`config.mk`:
```
export PLATFORM = asap7
export DESIGN_NAME = mimo_row_loader
export DESIGN_NICKNAME = d
export VERILOG_FILES = /design/src/rtl/mimo_row_loader.sv
export SDC_FILE = /design/constraint.sdc
export NUM_CORES = 1
export LEC_CHECK = 0
export BUFFER_PORTS_ARGS = -buffer_cell BUFx2_ASAP7_75t_R
export CAP_MARGIN = 5
export CORE_ASPECT_RATIO = 1.1
export CORE_UTILIZATION = 50
export CORNER = BC
export DETAILED_ROUTE_END_ITERATION = 7
export GPL_ROUTABILITY_DRIVEN = 0
export PLACE_DENSITY = 0.71
export SLEW_MARGIN = 20
export SYNTH_ARGS = -nofsm -noshare
export SYNTH_HDL_FRONTEND = slang
export SYNTH_SLANG_ARGS = --single-unit
```
`constraint.sdc`:
```
# times in ps, capacitances in fF
create_clock -name clk -period 270 [get_ports clk]
set_clock_uncertainty 15 [all_clocks]
set_input_delay 0 -clock clk [delete_from_list [all_inputs] [get_ports clk]]
set_output_delay 0 -clock clk [all_outputs]
set_load 0.5 [all_outputs]
```
`src/rtl/mimo_row_loader.sv`:
```
// Double-buffered row assembler: collects N channel words plus one received sample
// per row from a serial complex stream and presents them packed for the row normalizer.
module mimo_row_loader #(
  parameter int unsigned WL = 16,
  parameter int unsigned N  = 4,
  parameter int unsigned M  = 4
) (
  input  logic                                clk,
  input  logic                                rst_n,
  input  logic                                flush,
  input  logic                                in_valid,
  output logic                                in_ready,
  input  logic [WL-1:0]                       in_x,
  input  logic [WL-1:0]                       in_y,
  output logic                                out_valid,
  input  logic                                out_ready,
  output logic [WL*N-1:0]                     Hout_x,
  output logic [WL*N-1:0]                     Hout_y,
  output logic [WL-1:0]                       yout_x,
  output logic [WL-1:0]                       yout_y,
  output logic [((M > 1) ? $clog2(M) : 1)-1:0] row_idx,
  output logic                                row_last
);

  localparam int unsigned IW = (M > 1) ? $clog2(M) : 1;
  localparam int unsigned CW = $clog2(N + 1);

  logic [WL*N-1:0] hx_q [2];
  logic [WL*N-1:0] hy_q [2];
  logic [WL-1:0]   yx_q [2];
  logic [WL-1:0]   yy_q [2];
  logic [IW-1:0]   tag_q [2];
  logic [1:0]      full_q;
  logic            wptr_q;
  logic            rptr_q;
  logic [CW-1:0]   cnt_q;
  logic [IW-1:0]   lrow_q;
  logic            armed_q;

  logic accept;
  logic drain;

  // Handshake decode uses registered state only, so out_ready never reaches in_ready.
  always_comb begin
    in_ready  = armed_q && !full_q[wptr_q];
    out_valid = full_q[rptr_q];
    accept    = in_valid && in_ready;
    drain     = out_valid && out_ready;
  end

  always_comb begin
    Hout_x   = hx_q[rptr_q];
    Hout_y   = hy_q[rptr_q];
    yout_x   = yx_q[rptr_q];
    yout_y   = yy_q[rptr_q];
    row_idx  = tag_q[rptr_q];
    row_last = (tag_q[rptr_q] == IW'(M - 1));
  end

  always_ff @(posedge clk or negedge rst_n) begin
    if (!rst_n) begin
      for (int b = 0; b < 2; b++) begin
        hx_q[b]  <= '0;
        hy_q[b]  <= '0;
        yx_q[b]  <= '0;
        yy_q[b]  <= '0;
        tag_q[b] <= '0;
      end
      full_q  <= '0;
      wptr_q  <= 1'b0;
      rptr_q  <= 1'b0;
      cnt_q   <= '0;
      lrow_q  <= '0;
      armed_q <= 1'b0;
    end else if (flush) begin
      for (int b = 0; b < 2; b++) begin
        hx_q[b]  <= '0;
        hy_q[b]  <= '0;
        yx_q[b]  <= '0;
        yy_q[b]  <= '0;
        tag_q[b] <= '0;
      end
      full_q  <= '0;
      wptr_q  <= 1'b0;
      rptr_q  <= 1'b0;
      cnt_q   <= '0;
      lrow_q  <= '0;
      armed_q <= 1'b0;
    end else begin
      armed_q <= 1'b1;
      if (accept) begin
        if (cnt_q == CW'(N)) begin
          // Row complete: y word, tag, hand the buffer to the read side.
          yx_q[wptr_q]   <= in_x;
          yy_q[wptr_q]   <= in_y;
          tag_q[wptr_q]  <= lrow_q;
          full_q[wptr_q] <= 1'b1;
          wptr_q         <= ~wptr_q;
          cnt_q          <= '0;
          lrow_q         <= (lrow_q == IW'(M - 1)) ? '0 : lrow_q + IW'(1);
        end else begin
          for (int i = 0; i < int'(N); i++) begin
            if (cnt_q == CW'(i)) begin
              hx_q[wptr_q][i*WL +: WL] <= in_x;
              hy_q[wptr_q][i*WL +: WL] <= in_y;
            end
          end
          cnt_q <= cnt_q + CW'(1);
        end
      end
      // Drain always targets the other buffer when it coincides with a fill.
      if (drain) begin
        full_q[rptr_q] <= 1'b0;
        rptr_q         <= ~rptr_q;
      end
    end
  end

endmodule

```
`asap7_excerpts/config.mk`:
```
# Excerpt of asap7/config.mk
# A value set with ?= is a default, which the design's own settings replace.
export DONT_USE_CELLS          = *x1p*_ASAP7* *xp*_ASAP7*
export DONT_USE_CELLS          += SDF* ICG*
export PLACE_DENSITY ?= 0.60
export MIN_ROUTING_LAYER       ?= M2
export MIN_CLK_ROUTING_LAYER   ?= M4
export MAX_ROUTING_LAYER       ?= M7
```
`asap7_excerpts/tech.lef`:
```
# Excerpt of asap7/lef/asap7_tech_1x_201209.lef
LAYER M1
  TYPE ROUTING ;
  DIRECTION VERTICAL ;
  PITCH 0.036 ;
  WIDTH 0.018 ;
END M1
LAYER M2
  TYPE ROUTING ;
  DIRECTION HORIZONTAL ;
  WIDTH 0.018 ;
  PITCH 0.045 0.036 ;
END M2
LAYER M3
  TYPE ROUTING ;
  DIRECTION VERTICAL ;
  PITCH 0.036 ;
  WIDTH 0.018 ;
END M3
LAYER M4
  TYPE ROUTING ;
  DIRECTION HORIZONTAL ;
  PITCH 0.048 ;
  WIDTH 0.024 ;
END M4
LAYER M5
  TYPE ROUTING ;
  DIRECTION VERTICAL ;
  PITCH 0.048 ;
  WIDTH 0.024 ;
END M5
LAYER M6
  TYPE ROUTING ;
  DIRECTION HORIZONTAL ;
  PITCH 0.064 ;
  WIDTH 0.032 ;
END M6
LAYER M7
  TYPE ROUTING ;
  DIRECTION VERTICAL ;
  PITCH 0.064 ;
  WIDTH 0.032 ;
  TYPE ROUTING ;
  DIRECTION VERTICAL ;
END M7
# Excerpt of asap7/lef/asap7sc7p5t_28_R_1x_220121a.lef
SITE asap7sc7p5t
  CLASS CORE ;
  SIZE 0.054 BY 0.270 ;
END asap7sc7p5t
```
`asap7_excerpts/setRC.tcl`:
```
# Excerpt of asap7/setRC.tcl
# Resistance in kohm and capacitance in fF, per um of wire. Final timing uses extracted values instead.
set_layer_rc -layer M2 -resistance 4.62311E-02 -capacitance 1.84542E-01
set_layer_rc -layer M3 -resistance 3.63251E-02 -capacitance 1.53955E-01
set_layer_rc -layer M4 -resistance 2.03083E-02 -capacitance 1.89434E-01
set_layer_rc -layer M5 -resistance 1.93005E-02 -capacitance 1.71593E-01
set_layer_rc -layer M6 -resistance 1.18619E-02 -capacitance 1.76146E-01
set_layer_rc -layer M7 -resistance 1.25311E-02 -capacitance 1.47030E-01
set_wire_rc -signal -resistance 3.23151E-02 -capacitance 1.73323E-01
set_wire_rc -clock -resistance 5.13971E-02 -capacitance 1.44549E-01
```
`asap7_excerpts/cells.lib`:
```
/* Parts of the Liberty data used for synthesis and timing (excerpt, values as in the source). It
   holds, for a selection of cell families, the type with the most total area after synthesis of run
   1. It also covers part of the worst setup path after synthesis of run 1. Some of that path's arcs
   have their delay table, with only the index points near the path's slews and loads. Where several
   tables fit an arc's edges, the slowest sets its delay; tables that set no delay on this path are
   left out. The other tables are samples, cut to their first index points. Units and nominal
   conditions, the same in each file, are given once. Everything else is left out. */
/* asap7/lib/NLDM/asap7sc7p5t_AO_RVT_FF_nldm_211120.lib.gz */
library (asap7sc7p5t_AO_RVT_FF_nldm_211120) {
  delay_model : table_lookup;
  capacitive_load_unit (1,ff);
  leakage_power_unit : "1pW";
  time_unit : "1ps";
  voltage_unit : "1V";
  nom_temperature : 0;
  nom_voltage : 0.77;
  operating_conditions (PVT_0P77V_0C) {
    process : 1;
    temperature : 0;
    voltage : 0.77;
  }
  cell (AO32x1_ASAP7_75t_R) {
    area : 0.11664;
    leakage_power () {
      value : 81.0493;
    }
    pin (Y) {
      direction : output;
      function : "(A1 * A2 * A3) + (B1 * B2)";
    }
    pin (A1) {
      direction : input;
      capacitance : 0.555933;
    }
    pin (A2) {
      direction : input;
      capacitance : 0.469737;
    }
    pin (A3) {
      direction : input;
      capacitance : 0.517448;
    }
    pin (B1) {
      direction : input;
      capacitance : 0.485909;
    }
    pin (B2) {
      direction : input;
      capacitance : 0.443089;
    }
  }
}
/* asap7/lib/NLDM/asap7sc7p5t_INVBUF_RVT_FF_nldm_220122.lib.gz */
library (asap7sc7p5t_INVBUF_RVT_FF_nldm_211120) {
  lu_table_template (delay_template_7x7_x1) {
    variable_1 : input_net_transition;
    variable_2 : total_output_net_capacitance;
  }
  cell (BUFx2_ASAP7_75t_R) {
    area : 0.0729;
    leakage_power () {
      value : 86.9786;
    }
    pin (Y) {
      direction : output;
      function : "A";
    }
    pin (A) {
      direction : input;
      capacitance : 0.577042;
    }
  }
  cell (BUFx6f_ASAP7_75t_R) {
    area : 0.1458;
    pin (Y) {
      direction : output;
      function : "A";
      timing () {
        related_pin : "A";
        timing_sense : positive_unate;
        timing_type : combinational;
        cell_fall (delay_template_7x7_x1) {
          index_1 ("10, 20, 40, 80");
          index_2 ("5.76, 11.52, 23.04");
          values ( \
            "14.9841, 17.745, 22.5971", \
            "18.0847, 20.795, 25.6444", \
            "22.59, 25.426, 30.38", \
            "28.9333, 31.9833, 37.1106" \
          );
        }
      }
    }
    pin (A) {
      direction : input;
      capacitance : 1.33316;
    }
  }
  cell (INVx2_ASAP7_75t_R) {
    area : 0.05832;
    pin (Y) {
      direction : output;
      function : "!A";
      timing () {
        related_pin : "A";
        timing_sense : negative_unate;
        timing_type : combinational;
        cell_fall (delay_template_7x7_x1) {
          index_1 ("40, 80, 160");
          index_2 ("1.44, 2.88, 5.76");
          values ( \
            "8.81972, 12.6278, 18.3764", \
            "10.8972, 15.9492, 23.5895", \
            "13.0908, 19.7824, 30.0078" \
          );
        }
      }
    }
    pin (A) {
      direction : input;
      capacitance : 1.32045;
    }
  }
}
/* asap7/lib/NLDM/asap7sc7p5t_OA_RVT_FF_nldm_211120.lib.gz */
library (asap7sc7p5t_OA_RVT_FF_nldm_211120) {
  lu_table_template (delay_template_7x7_x1) {
    variable_1 : input_net_transition;
    variable_2 : total_output_net_capacitance;
  }
  cell (OA21x2_ASAP7_75t_R) {
    area : 0.10206;
    leakage_power () {
      value : 118.393;
    }
    pin (Y) {
      direction : output;
      function : "(A1 * B) + (A2 * B)";
      timing () {
        related_pin : "B";
        timing_sense : positive_unate;
        timing_type : combinational;
        when : "(A1 * !A2)";
        cell_rise (delay_template_7x7_x1) {
          index_1 ("10, 20");
          index_2 ("1.44, 2.88");
          values ( \
            "17.1387, 19.688", \
            "18.9316, 21.4773" \
          );
        }
      }
    }
    pin (A1) {
      direction : input;
      capacitance : 0.618357;
    }
    pin (A2) {
      direction : input;
      capacitance : 0.64849;
    }
    pin (B) {
      direction : input;
      capacitance : 0.636321;
    }
  }
  cell (OAI22x1_ASAP7_75t_R) {
    area : 0.1458;
    pin (Y) {
      direction : output;
      function : "(!A1 * !A2) + (!B1 * !B2)";
      timing () {
        related_pin : "B2";
        timing_sense : negative_unate;
        timing_type : combinational;
        when : "(A1 * A2 * !B1)";
        cell_rise (delay_template_7x7_x1) {
          index_1 ("20, 40");
          index_2 ("0.72, 1.44");
          values ( \
            "13.3828, 15.5821", \
            "17.3415, 20.1724" \
          );
        }
      }
    }
    pin (A1) {
      direction : input;
      capacitance : 1.19764;
    }
    pin (A2) {
      direction : input;
      capacitance : 1.33519;
    }
    pin (B1) {
      direction : input;
      capacitance : 1.10439;
    }
    pin (B2) {
      direction : input;
      capacitance : 1.24926;
    }
  }
}
/* asap7/lib/NLDM/asap7sc7p5t_SIMPLE_RVT_FF_nldm_211120.lib.gz */
library (asap7sc7p5t_SIMPLE_RVT_FF_nldm_250407) {
  lu_table_template (delay_template_7x7) {
    variable_1 : input_net_transition;
    variable_2 : total_output_net_capacitance;
  }
  cell (NAND2x1_ASAP7_75t_R) {
    area : 0.08748;
    cell_leakage_power : 73.0228;
    leakage_power () {
      value : 73.0228;
    }
    pin (Y) {
      direction : output;
      function : "(!A) + (!B)";
    }
    pin (A) {
      direction : input;
      capacitance : 1.07898;
    }
    pin (B) {
      direction : input;
      capacitance : 1.08055;
    }
  }
  cell (OR5x1_ASAP7_75t_R) {
    area : 0.11664;
    pin (Y) {
      direction : output;
      function : "(A) + (B) + (C) + (D) + (E)";
      timing () {
        related_pin : "C";
        timing_sense : positive_unate;
        timing_type : combinational;
        cell_fall (delay_template_7x7) {
          index_1 ("20, 40");
          index_2 ("1.44, 2.88");
          values ( \
            "35.6496, 40.7989", \
            "38.9704, 44.1566" \
          );
        }
      }
    }
    pin (A) {
      direction : input;
      capacitance : 0.56734;
    }
    pin (B) {
      direction : input;
      capacitance : 0.522478;
    }
    pin (C) {
      direction : input;
      capacitance : 0.520474;
    }
    pin (D) {
      direction : input;
      capacitance : 0.52088;
    }
    pin (E) {
      direction : input;
      capacitance : 0.561649;
    }
  }
}
/* asap7/lib/NLDM/asap7sc7p5t_SEQ_RVT_FF_nldm_220123.lib */
library (asap7sc7p5t_SEQ_RVT_FF_nldm_220123) {
  lu_table_template (delay_template_7x7) {
    variable_1 : input_net_transition;
    variable_2 : total_output_net_capacitance;
  }
  power_lut_template (passive_power_template_7x1) {
    variable_1 : input_transition_time;
  }
  cell (DFFASRHQNx1_ASAP7_75t_R) {
    area : 0.37908;
    leakage_power () {
      value : 190.671;
    }
    pin (QN) {
      direction : output;
      function : "IQN";
      timing () {
        related_pin : "CLK";
        timing_sense : non_unate;
        timing_type : rising_edge;
        cell_rise (delay_template_7x7) {
          index_1 ("5, 10, 20");
          index_2 ("1.44, 2.88, 5.76, 11.52");
          values ( \
            "40.4758, 46.3054, 55.9834, 72.4464", \
            "42.001, 47.8334, 57.5094, 74.0094", \
            "44.7092, 50.5411, 60.2201, 76.7139" \
          );
        }
      }
    }
    pin (CLK) {
      direction : input;
      capacitance : 0.503152;
      internal_power () {
        when : "(!D * !RESETN * !SETN * !QN)";
        rise_power (passive_power_template_7x1) {
          index_1 ("5, 10, 20");
          values ( \
            "0.3345, 0.32966, 0.324972" \
          );
        }
      }
    }
    pin (D) {
      direction : input;
      capacitance : 0.623429;
    }
    pin (RESETN) {
      direction : input;
      capacitance : 0.802909;
    }
    pin (SETN) {
      direction : input;
      capacitance : 1.16446;
    }
    ff (IQN,IQNN) {
      clear : "!SETN";
      clocked_on : "CLK";
      next_state : "!D";
      preset : "!RESETN";
    }
  }
}
```
# Word level (Yosys, flattened, before mapping)
# Index checks and enable logic that the tools add are counted.
# totals
register_bits	334
latchBits	0
ram_bits	0
mem_bits_ro	0
out_inout_bits	165
wordCells	157
mem_count	0
# classes
add_sub_neg	2
mul	0
div	0
magnitude_cmp	7
eq_ne	7
shift	0
n_mux	105
bitwise_logic	7
reduce_logical	13
# op_table
op	count
128-bit 2-to-1 mux	32
128-bit bitwise mux	8
64-bit 2-to-1 mux	7
64-bit demux with 1-bit select	4
32-bit 2-to-1 mux	7
16-bit 2-to-1 mux	8
32-bit bitwise mux	2
48-bit 2-to-1 mux	1
2-bit 2-to-1 mux	13
16-bit demux with 1-bit select	1
1-bit 2-to-1 mux	12
4-bit 2-to-1 mux	3
3-bit 2-to-1 mux	3
3-bit by 2-bit == test with 1-bit output, second input constant	2
1-bit logical AND	6
2-bit nonzero test	3
4-bit bitwise mux	1
2-bit == test, second input constant	2
2-bit >= comparator, second input constant	2
1-bit by 2-bit < comparator with 1-bit output, second input constant	2
1-bit NOT with 2-bit output	2
2-bit AND reduction	2
3-bit by 1-bit adder with 3-bit output, second input constant	1
3-bit by 1-bit == test with 1-bit output, second input constant	1
13 further kinds	16

# Depth between registers and ports, before layout
# Gate-level depths: netlist of run 1.
# depth
ltp_word	25
ltp_mapped	7
ltp_nobuf	4

# Least setup slack after synthesis of run 1
# OpenSTA, ideal clock, no wires.
# synth_path
kind	register to register
from	register cnt_q[2]
to	register hx_q[114] (netlist bit)
arrival_ps	184.0
t_required_ps	240.3
path_slack_ps	56.3
path_stages_with_launch	7
n_path_buf	2
period_less_slack_ps	213.7
cell_sequence	DFFASRHQNx1 -> INVx2 -> OR5x1 -> BUFx6f -> BUFx3 -> OAI22x1 -> OA21x2
# synth_between
elab_chain_cells	20
# synth_lines
item	line	rtl
start, declared	36	logic [CW-1:0] cnt_q;
start signal, assigned	108	cnt_q <= cnt_q + CW'(1);
3-bit zero test	103	if (cnt_q == CW'(i)) begin
128-bit 2-to-1 mux	103	
128-bit 2-to-1 mux	92	if (cnt_q == CW'(N)) begin
128-bit 2-to-1 mux	91	if (accept) begin
128-bit 2-to-1 mux	75	end else if (flush) begin
128-bit bitwise mux	104	hx_q[wptr_q][i*WL +: WL] <= in_x;
128-bit 2-to-1 mux	103	
128-bit 2-to-1 mux	92	
(+4 left out)	-	
128-bit 2-to-1 mux	92	
128-bit 2-to-1 mux	91	
128-bit 2-to-1 mux	75	
128-bit bitwise mux	104	
128-bit 2-to-1 mux	103	
128-bit 2-to-1 mux	92	
128-bit 2-to-1 mux	91	
128-bit 2-to-1 mux	75	
end signal, assigned by index	104	
end, declared	28	logic [WL*N-1:0] hx_q [2];
# Parallel ways exist; a longest one is shown, timed or not. The select of a mux whose other input is x is not followed.
# A chain may end at the register's enable or synchronous reset.

# Worst setup path in the final report of run 1
# layout_path
from	register rptr_q
to	output Hout_y[25]
# layout_between
elab_chain_cells	4
# layout_lines
item	line	rtl
start, declared	35	logic rptr_q;
start signal, assigned	114	rptr_q <= ~rptr_q;
1-bit NOT with 2-bit output (not written as such)	53	Hout_y = hy_q[rptr_q];
64-bit 2-to-1 mux (not written as such) (3 in series)	53	
end, declared	18	output logic [WL*N-1:0] Hout_y,
# No other way between the ends. The select of a mux whose other input is x is not followed.

# Use of the excerpt's cells after synthesis of run 1
# synth_cells_by_type
cell_type	count	area_um2
DFFASRHQNx1	334	126.613
OA21x2	340	34.700
AO32x1	152	17.729
NAND2x1	154	13.472
BUFx2	165	12.028
OAI22x1	64	9.331
BUFx6f	5	0.729
OR5x1	2	0.233
INVx2	3	0.175
types not in the excerpt (25)	575	49.689
total	1794	264.700

# Worst setup path after synthesis of run 1, arc by arc
# OpenSTA, ideal clock, no wires.
# synth_launch
kind	register to register
launch_clock_arrival_ps	0.0
# synth_arcs
cell_type	arc	edges	input_transition_ps	fanout	load_cap_fF	cell_delay_ps	out_arrival_ps
DFFASRHQNx1	CLK to QN	rise to rise	0.0	7	5.17	52.5	52.5
INVx2	A to Y	rise to fall	40.5	8	4.88	16.7	69.1
OR5x1	C to Y	fall to fall	20.7	3	2.48	39.5	108.6
BUFx6f	A to Y	fall to fall	20.6	10	10.04	20.2	128.8
BUFx3	A to Y	fall to fall	12.2	10	12.33	24.2	153.1
OAI22x1	B2 to Y	fall to rise	23.3	1	0.64	13.8	166.8
OA21x2	B to Y	rise to rise	18.3	1	0.62	17.2	184.0
# synth_path_end
arrival_ps	184.0
t_required_ps	240.3
path_slack_ps	56.3

==> flow_metrics.tcl, run 1 <==
set metrics [dict create \
    ff2ff_path_depth 5 \
    cts_root_buffer "BUFx8" \
    worst-path-max-fanout 62 \
    switching_share_pct 32.07 \
    fin_crit_sh_pct 103.9 \
    wl_m3_um 3927 \
    ant_nets 0 \
    insertion_delay_ps 69 \
    synth_cell_types 34 \
    wire_per_inst_um 2.694 \
    drv_cap 0 \
    violations "setup timing" \
    synth_top_area_share_pct 47.83 \
    dp.cells 2375 \
    avgSynthCellArea_um2 0.1475 \
    sequential_cell_area_um2 126.6 \
    status "finished, violations left" \
    post-cts-setup-buffers 0 \
    core_region_area_um2 525.5 \
    synth_area_leaders "DFFASRHQNx1 (48%), OA21x2 (13%), AO32x1 (6.7%)" \
    slew_viol_final 0 \
    cts_made_buffers 19 \
    hold_depth 7 \
    hold_viol 0 \
    wl_m2_um 2148 \
    yosysMostFrequentCell "OA21x2" \
    cp.arrival_ps 266 \
    finalSetupViolations 16 \
    r2r_end "hy_q[119]" \
    die_h_um 26.13 \
    row_count 89 \
    syn2layout_area_growth_pct 20.16 \
    drt_iter0_drc 544 \
    worstSetupStartpoint "rptr_q" \
    power_frac_clock_pct 49.8 \
    die_x_um 23.94 \
    seqPwrFrac_pct 36.7 \
    cts_tree "done" \
    r2r_start "wptr_q" \
    fmax_mhz 3563 \
    synthCells 1794 \
    grt.overflow.total 0 \
    drive_gt1_share_pct 39.91 \
    start_util_pct 50.37 \
    ys_ff_latch 334 \
    intPower_w 0.002008 \
    ir_worst_vdd_uv 9050 \
    rrSetupSlack_ps -1 \
    hp-class "in2reg" \
    cp_data_required_time_ps 255 \
    synth-seq-area-share_pct 47.83 \
    cts_num_sinks 334 \
    cp-end-kind "output port" \
    pre_cts_slack_ps 31.49 \
    track_usage_pct 13.60 \
    setup.worst_path.start_class "flip-flop" \
    synth_async_sr_flop_share_pct 100.0 \
    utilization_pct 60.52 \
    diodes 0 \
    synth_top_area_cell "DFFASRHQNx1" \
    via_per_inst 7.977 \
    rsz0062_at_grt "yes" \
    num-fill-cells 2620 \
    grt_max_degree 97 \
    slew-limit-headroom_pct 25.96 \
    grt_pass1_vias 18790 \
    portBuffers 201 \
    cts.reportedPaths.clkPinSlew_ps 16 \
    via_count 21230 \
    multi_input_comb_area_um2 114.7 \
    worst_slew_pin_slew_ps 236.9 \
    synth_flop_cell "DFFASRHQNx1" \
    power.switching_w 0.0009481 \
    drt_first_pass_iters 4 \
    p_total_w 0.002957 \
    hpwlAfterDp_um 4586 \
    fin_cells 2661 \
    wl_um 7169 \
    min_period_ps 280.6 \
    worstSetupPathType "reg2out" \
    holdPathEnd "yy_q[22]" \
    min_from "in_y[6]" \
    power_frac_comb_pct 13.5 \
    synthesis.area_um2 264.7 \
    drc 0 \
    ys_warn_count 1 \
    powerDensity_nw_per_um2 9296 \
    synthTopCellsByCount "OA21x2 (340), DFFASRHQNx1 (334), INVx1 (193), BUFx2 (165), NAND2x1 (154)" \
    p_leak_nw 169.6 \
    die-area_um2 625.5 \
    setup_ws_ps -10.63 \
    wl_m4_um 891 \
    h-tree-depth 1 \
    grt_pass1_wl_um 10780 \
    clock_path_buffers 3 \
    fin_nets 2507 \
    io_pins 202 \
]
-- through the flow --
stage	instance area [µm²]	hold WS (ps)	TNS [ps]
after floorplan	279.3	-31.90	0
after global placement	291.4	-14.64	0
after detailed placement	291.4	-14.11	0
after CTS	318.0	0.1326	0
after global routing	318.1	0.7193	-61.17
final	318.1	2.913	-81.18
-- critical path, stage by stage, from the launching register on --
cell and delay, ps:
DFFASRHQNx1 46, BUFx3 21, BUFx6f 21, NAND2x1 30, OA21x2 20, BUFx2 14
-- worst max path at each step --
stage	cells past startpoint	slack [ps]	endpoint
3_5_place_dp	4	31	hy_q[120]
5_1_grt	5	-5	yout_x[10]
3_3_place_gp	4	32	hy_q[113]
4_1_cts	5	2	Hout_x[10]
6_report	5	-11	Hout_y[25]
2_1_floorplan	6	56	hx_q[114]
-- kinds of logic after synthesis --
| logic type | after synthesis | share of synthesized area, % |
|---|---|---|
| AND/OR/NAND/NOR | 348 | 12.71 |
| AO/OA/AOI/OAI | 726 | 30.51 |
| buffers and inverters | 385 | 8.934 |
| other | 1 | 0.01652 |
| flip-flops | 334 | 47.83 |
-- metal layers --
metal	share of wire, %	GRT usage, %	vias to the layer above
M4	12	2.180	174
M6	0.056	0	4
M2	30	30.43	11910
M5	2.6	2.442	8
M3	55	30.76	1818
M1	-	-	7318
M7	0.15	0.1886	-
-- power groups by stage --
| stage | clock, W | sequential [W] | combinational (W) |
|---|---|---|---|
| after floorplan | 0 | 0.00111 | 0.000227 |
| after detailed placement | 0 | 0.00111 | 0.000333 |
| after CTS | 0.00147 | 0.00109 | 0.000394 |
| after global routing | 0.00152 | 0.00109 | 0.000417 |
| final | 0.00147 | 0.00109 | 0.000398 |
| after global placement | 0 | 0.00111 | 0.000331 |
-- sequential cells by signal, summed over array words and instances (netlist names) --
register  count
full_q        2
hy_q        128
hx_q        128
cnt_q         3
yy_q         32
lrow_q        2
wptr_q        1
armed_q       1
rptr_q        1
yx_q         32
tag_q         4
-- placed cells by master, fill, tap and decap left out, types with 6 or more instances in the layout --
master / netlist / final
BUFx6f: 5 / 27
AND3x1: 39 / 39
AO22x1: 42 / 42
AO32x1: 152 / 152
NOR2x1: 44 / 44
OAI22x1: 64 / 64
NAND2x1: 154 / 152
OA211x2: 33 / 33
BUFx2: 165 / 453
INVx1: 193 / 191
DFFASRHQNx1: 334 / 334
NOR3x1: 32 / 32
OA21x2: 340 / 340
AND2x2: 56 / 56
TIEHIx1: 1 / 334
BUFx3: 13 / 30
BUFx16f: 0 / 16
AOI21x1: 21 / 21
BUFx12: 0 / 6
AO21x1: 67 / 67
OR4x1: 6 / 6
-- timing repair --
action,CTS,global route
hold endpoints to repair,668,0
endpoints found under the setup margin,0,30
hold buffers,252,0
gates resized for setup,0,3
-- cell type report --
type                    instances  share of cell area [%]
repair buffers                511                   12.61
flip-flops and latches        334                   39.81
clock inverters                 6                  0.2521
well taps                     178                   1.632
inverters                     196                   2.723
clock buffers                  28                   2.320
tie cells                     334                   4.593
multi-input cells            1074                   36.06
(Power assumes the default switching activity.)
==> inputs of run 2 (changes only) <==
RECOVER_POWER = 100   (was default)
SETUP_SLACK_MARGIN = 20.0   (was default)
==> flow_metrics.tcl, run 2 (synthesized netlist as in run 1, its figures left out) <==
set metrics [dict create \
    cp_cell_sequence "BUFx12 -> NAND2x1 -> BUFx24 -> OAI22x1 -> OA21x2" \
    cts_num_sinks 334 \
    cts.reportedPaths.clkPinSlew_ps 17 \
    finalSetupViolations 16 \
    insertion_delay_ps 69 \
    core_region_area_um2 525.5 \
    h-tree-depth 1 \
    grt_max_degree 97 \
    violations "setup timing" \
    fin_crit_sh_pct 106.4 \
    intPower_w 0.002015 \
    power.switching_w 0.0009536 \
    power_frac_comb_pct 13.7 \
    biggestRegsByFlops "hx_q (128), hy_q (128)" \
    status "finished, violations left" \
    min_period_ps 287.3 \
    drc 0 \
    slew_viol_final 0 \
    cts_tree "done" \
    io_pins 202 \
    slew-limit-headroom_pct 21.03 \
    cp_num_buf_inv 2 \
    drv_cap 0 \
    cp-end-kind "flip-flop" \
    hp-class "in2reg" \
    slowest_stage "DFFASRHQNx1" \
    power_frac_clock_pct 49.6 \
    cp.arrival_ps 325 \
    cpPeakStageDelay_ps 52 \
    diodes 0 \
    p_leak_nw 189.1 \
    drive_gt1_share_pct 42.62 \
    rsz0062_at_grt "yes" \
    drt_iter0_drc 524 \
    cp_data_required_time_ps 307 \
    die_x_um 23.94 \
    hold_viol 0 \
    syn2layout_area_growth_pct 23.78 \
    hpwlAfterDp_um 4586 \
    die-area_um2 625.5 \
    die_h_um 26.13 \
    grt.overflow.total 0 \
    num-fill-cells 2584 \
    fmax_mhz 3481 \
    wl_um 7496 \
    fin_nets 2530 \
    worst_slew_pin_slew_ps 252.7 \
    worstSetupPathType "reg2reg" \
    switching_share_pct 32.12 \
    ir_worst_vdd_uv 8887 \
    utilization_pct 62.35 \
    p_total_w 0.002969 \
    drt_first_pass_iters 4 \
    setup.worst_path.start_class "flip-flop" \
    pre_cts_slack_ps 31.49 \
    portBuffers 201 \
    start_util_pct 50.37 \
    grt_pass1_vias 18750 \
    wire_per_inst_um 2.793 \
    cts_made_buffers 19 \
    grt_pass1_wl_um 10750 \
    whs_ps 3.787 \
    row_count 89 \
    fin_tns_setup_ps -148.2 \
    crit_family "buffers and inverters" \
    cts_root_buffer "BUFx8" \
    layout_common_cells "BUFx2 (439), OA21x2 (340), DFFASRHQNx1 (334), TIEHIx1 (334), INVx1 (190)" \
    setup_ws_ps -17.29 \
    clock_path_buffers 3 \
    powerDensity_nw_per_um2 9061 \
    via_count 21540 \
    seqPwrFrac_pct 36.8 \
    worst-path-max-fanout 61 \
    track_usage_pct 13.55 \
    final_common_cell "BUFx2" \
    via_per_inst 8.025 \
    ant_nets 0 \
]
==> run 2: what timing repair did <==
action,CTS,global route
pin swaps,14,26
hold buffers,232,0
gates cloned,0,19
setup buffers,0,24
endpoints found under the hold margin,668,0
endpoints found under the setup margin,50,147
resized for setup,29,115
==> run 2: routing by layer <==
| metal | up-vias | routed length, µm | GRT usage [%] |
|---|---|---|---|
| M5 | 6 | 219 | 2.654 |
| M4 | 211 | 993 | 2.368 |
| M3 | 1932 | 4120 | 30.50 |
| M1 | 7364 | - | - |
| M6 | 4 | 1 | 0 |
| M2 | 12020 | 2149 | 30.14 |
| M7 | - | 11 | 0.1886 |
==> run 2: cell type report <==
type / instances / area [µm²] / area share (%)
Clock inverter: 6 / 0.8019 / 0.2447
Tap cell: 178 / 5.190 / 1.584
Clock buffer: 28 / 7.377 / 2.252
Timing Repair Buffer: 534 / 46.52 / 14.20
Inverter: 196 / 8.690 / 2.652
Sequential cell: 334 / 126.6 / 38.64
Tie cell: 334 / 14.61 / 4.459
Multi-Input combinational cell: 1074 / 117.9 / 35.97
==> run 2: metrics by stage <==
step	cell area, µm²	instances
2_1_floorplan	279.3	2127
5_1_grt	327.7	2684
6_report	327.7	2684
4_1_cts	317.8	2641
3_3_place_gp	291.4	2375
3_5_place_dp	291.4	2375
==> run 2: worst paths after layout <==
| path | start | end | slack (ps) | depth (start not counted) |
|---|---|---|---|---|
| max in group asynchronous | rst_n | hx_q[44] | 70 | 8 |
| min | in_y[6] | hy_q[102] | 4 | 7 |
| min reg2reg | tag_q[0] | tag_q[0] | 32 | 1 |
| min in group asynchronous | rst_n | yy_q[10] | 11 | 7 |
| max | wptr_q | hy_q[104] | -17 | 5 |
| max reg2reg | wptr_q | hy_q[104] | -17 | 5 |
==> run 2: worst register-to-register path: cells and delay by family (launching register included) <==
family | cells | stage delay [ps]
AO/OA/AOI/OAI | 2 | 118
buffers and inverters | 2 | 61
flip-flops | 1 | 52
AND/OR/NAND/NOR | 1 | 26
==> run 2: power groups by stage <==
stage / Clock [W] / Combinational (W) / Sequential (W)
6_report: 0.00147 / 0.000405 / 0.00109
5_1_grt: 0.00152 / 0.000424 / 0.00109
4_1_cts: 0.00147 / 0.000399 / 0.00109
3_5_place_dp: 0 / 0.000333 / 0.00111
3_3_place_gp: 0 / 0.000331 / 0.00111
2_1_floorplan: 0 / 0.000227 / 0.00111
==> inputs of run 3 (changes only) <==
CORE_UTILIZATION = 60   (was 50)
PLACE_DENSITY = 0.82   (was 0.71)
==> flow_metrics.tcl, run 3 (synthesized netlist as in run 1, its figures left out) <==
set metrics [dict create \
    grt.busiest_layer "M2" \
    cp-end-kind "flip-flop" \
    rsz0062_at_grt "yes" \
    violations "slew limit" \
    via_per_inst 8.111 \
    ff2ff_path_depth 5 \
    slew_viol_final 28 \
    worst_slew_pin_slew_ps 336.4 \
    p_leak_nw 166.1 \
    finalSetupViolations 0 \
    layout_common_cells "BUFx2 (435), OA21x2 (340), DFFASRHQNx1 (334), TIEHIx1 (334), INVx1 (191)" \
    switching_share_pct 32.38 \
    whs_ps 3.472 \
    drt_first_pass_iters 5 \
    hpwlAfterDp_um 4426 \
    hold_viol 0 \
    design_area_um2 312.8 \
    cp_data_required_time_ps 315 \
    m3_usage_pct 31.45 \
    final_common_cell "BUFx2" \
    min_period_ps 263.4 \
    drc 0 \
    die_x_um 22.03 \
    syn2layout_area_growth_pct 18.19 \
    hp-class "in2reg" \
    power.switching_w 0.0008957 \
    placed_area_um2 290.7 \
    r2r_end "hx_q[58]" \
    grt_max_degree 102 \
    status "finished, violations left" \
    intPower_w 0.001870 \
    ir_worst_vdd_uv 6883 \
    r2r_start "cnt_q[2]" \
    fin_crit_sh_pct 97.55 \
    utilization_pct 71.59 \
    grt_use_m4_pct 3.977 \
    worst-path-max-fanout 31 \
    worstSetupPathType "reg2reg" \
    portBuffers 201 \
    via_count 21150 \
    drive_gt1_share_pct 38.81 \
    wl_um 6959 \
    ant_nets 0 \
    cp.arrival_ps 309 \
    insertion_delay_ps 67 \
    die-area_um2 529.3 \
    power_frac_comb_pct 14.2 \
    powerDensity_nw_per_um2 8843 \
    grt_pass1_wl_um 10450 \
    row_count 81 \
    clock_path_buffers 3 \
    wire_per_inst_um 2.669 \
    die_h_um 24.03 \
    use_m2_pct 37.64 \
    min_from "in_y[8]" \
    rrSetupSlack_ps 7 \
    grt.overflow.total 0 \
    diodes 0 \
    slew-limit-headroom_pct -5.123 \
    cts_root_buffer "BUFx8" \
    biggestRegsByFlops "hx_q (128), hy_q (128)" \
    holdPathEnd "yy_q[24]" \
    start_util_pct 60.58 \
    drt_iter0_drc 781 \
    grt_pass1_vias 18470 \
    cts_num_sinks 334 \
    drv_cap 0 \
    fmax_mhz 3797 \
    power_frac_clock_pct 46.6 \
    cts.reportedPaths.clkPinSlew_ps 19 \
    cts_tree "done" \
    core_region_area_um2 437.0 \
    p_total_w 0.002766 \
    hold_depth 8 \
    h-tree-depth 1 \
    track_usage_pct 15.36 \
    fin_tns_setup_ps 0 \
    seqPwrFrac_pct 39.2 \
    setup.worst_path.start_class "flip-flop" \
    cts_made_buffers 17 \
    io_pins 202 \
    fin_nets 2474 \
]
[run 3: changes by cell type in the layout (fill, tap and decap cells not counted), sizes merged]
cell	previous run	this run
BUF	562	504
CKINVDC	1	0
INV	201	199
[run 3: layout make-up]
cell class / instances / area (µm²)
Clock buffer: 24 / 6.255
Clock inverter: 3 / 0.2624
Fill cell: 2205 / 124.1
Inverter: 196 / 8.661
Multi-Input combinational cell: 1074 / 114.3
Sequential cell: 334 / 126.6
Tap cell: 162 / 4.724
Tie cell: 334 / 14.61
Timing Repair Buffer: 480 / 37.38
[run 3: metrics by stage]
stage	std cells	setup WS [ps]
after floorplan	2127	56.31
after global placement	2354	38.53
after detailed placement	2354	34.26
after CTS	2601	23.53
after global routing	2607	8.597
final	2607	6.621
[run 3: how the worst max path moves through the flow]
stage | slack [ps] | end | from
5_1_grt | 9 | hy_q[53] | cnt_q[2]
4_1_cts | 24 | hy_q[53] | cnt_q[2]
2_1_floorplan | 56 | hx_q[114] | cnt_q[2]
3_5_place_dp | 34 | hx_q[124] | cnt_q[2]
3_3_place_gp | 39 | yx_q[9] | wptr_q
6_report | 7 | hx_q[58] | cnt_q[2]
[run 3: power groups by stage]
| stage | clock [W] | combinational, W | sequential [W] |
|---|---|---|---|
| after detailed placement | 0 | 0.000328 | 0.00111 |
| after floorplan | 0 | 0.000227 | 0.00111 |
| final | 0.00129 | 0.000393 | 0.00109 |
| after CTS | 0.00128 | 0.000390 | 0.00109 |
| after global placement | 0 | 0.000326 | 0.00111 |
| after global routing | 0.00133 | 0.000410 | 0.00108 |
[run 3: per-layer routing]
layer,wire [µm],part of all wire [%]
M2,2038,29
M3,3494,50
M4,1260,18
M5,160,2.3
M6,0,0
M7,5,0.072
[run 3: what timing repair did]
action	in CTS	in global routing
cloned	0	1
hold buffers	217	0
setup buffers	3	5
hold endpoints to repair	609	0
setup endpoints to repair	148	27
pin swaps	0	11
[run 3: worst max-delay path, stage by stage (launching register included)]
cell         delay (ps)
DFFASRHQNx1          57
INVx2                19
OR5x1                50
BUFx3                36
OA211x2              42
AO21x1               16
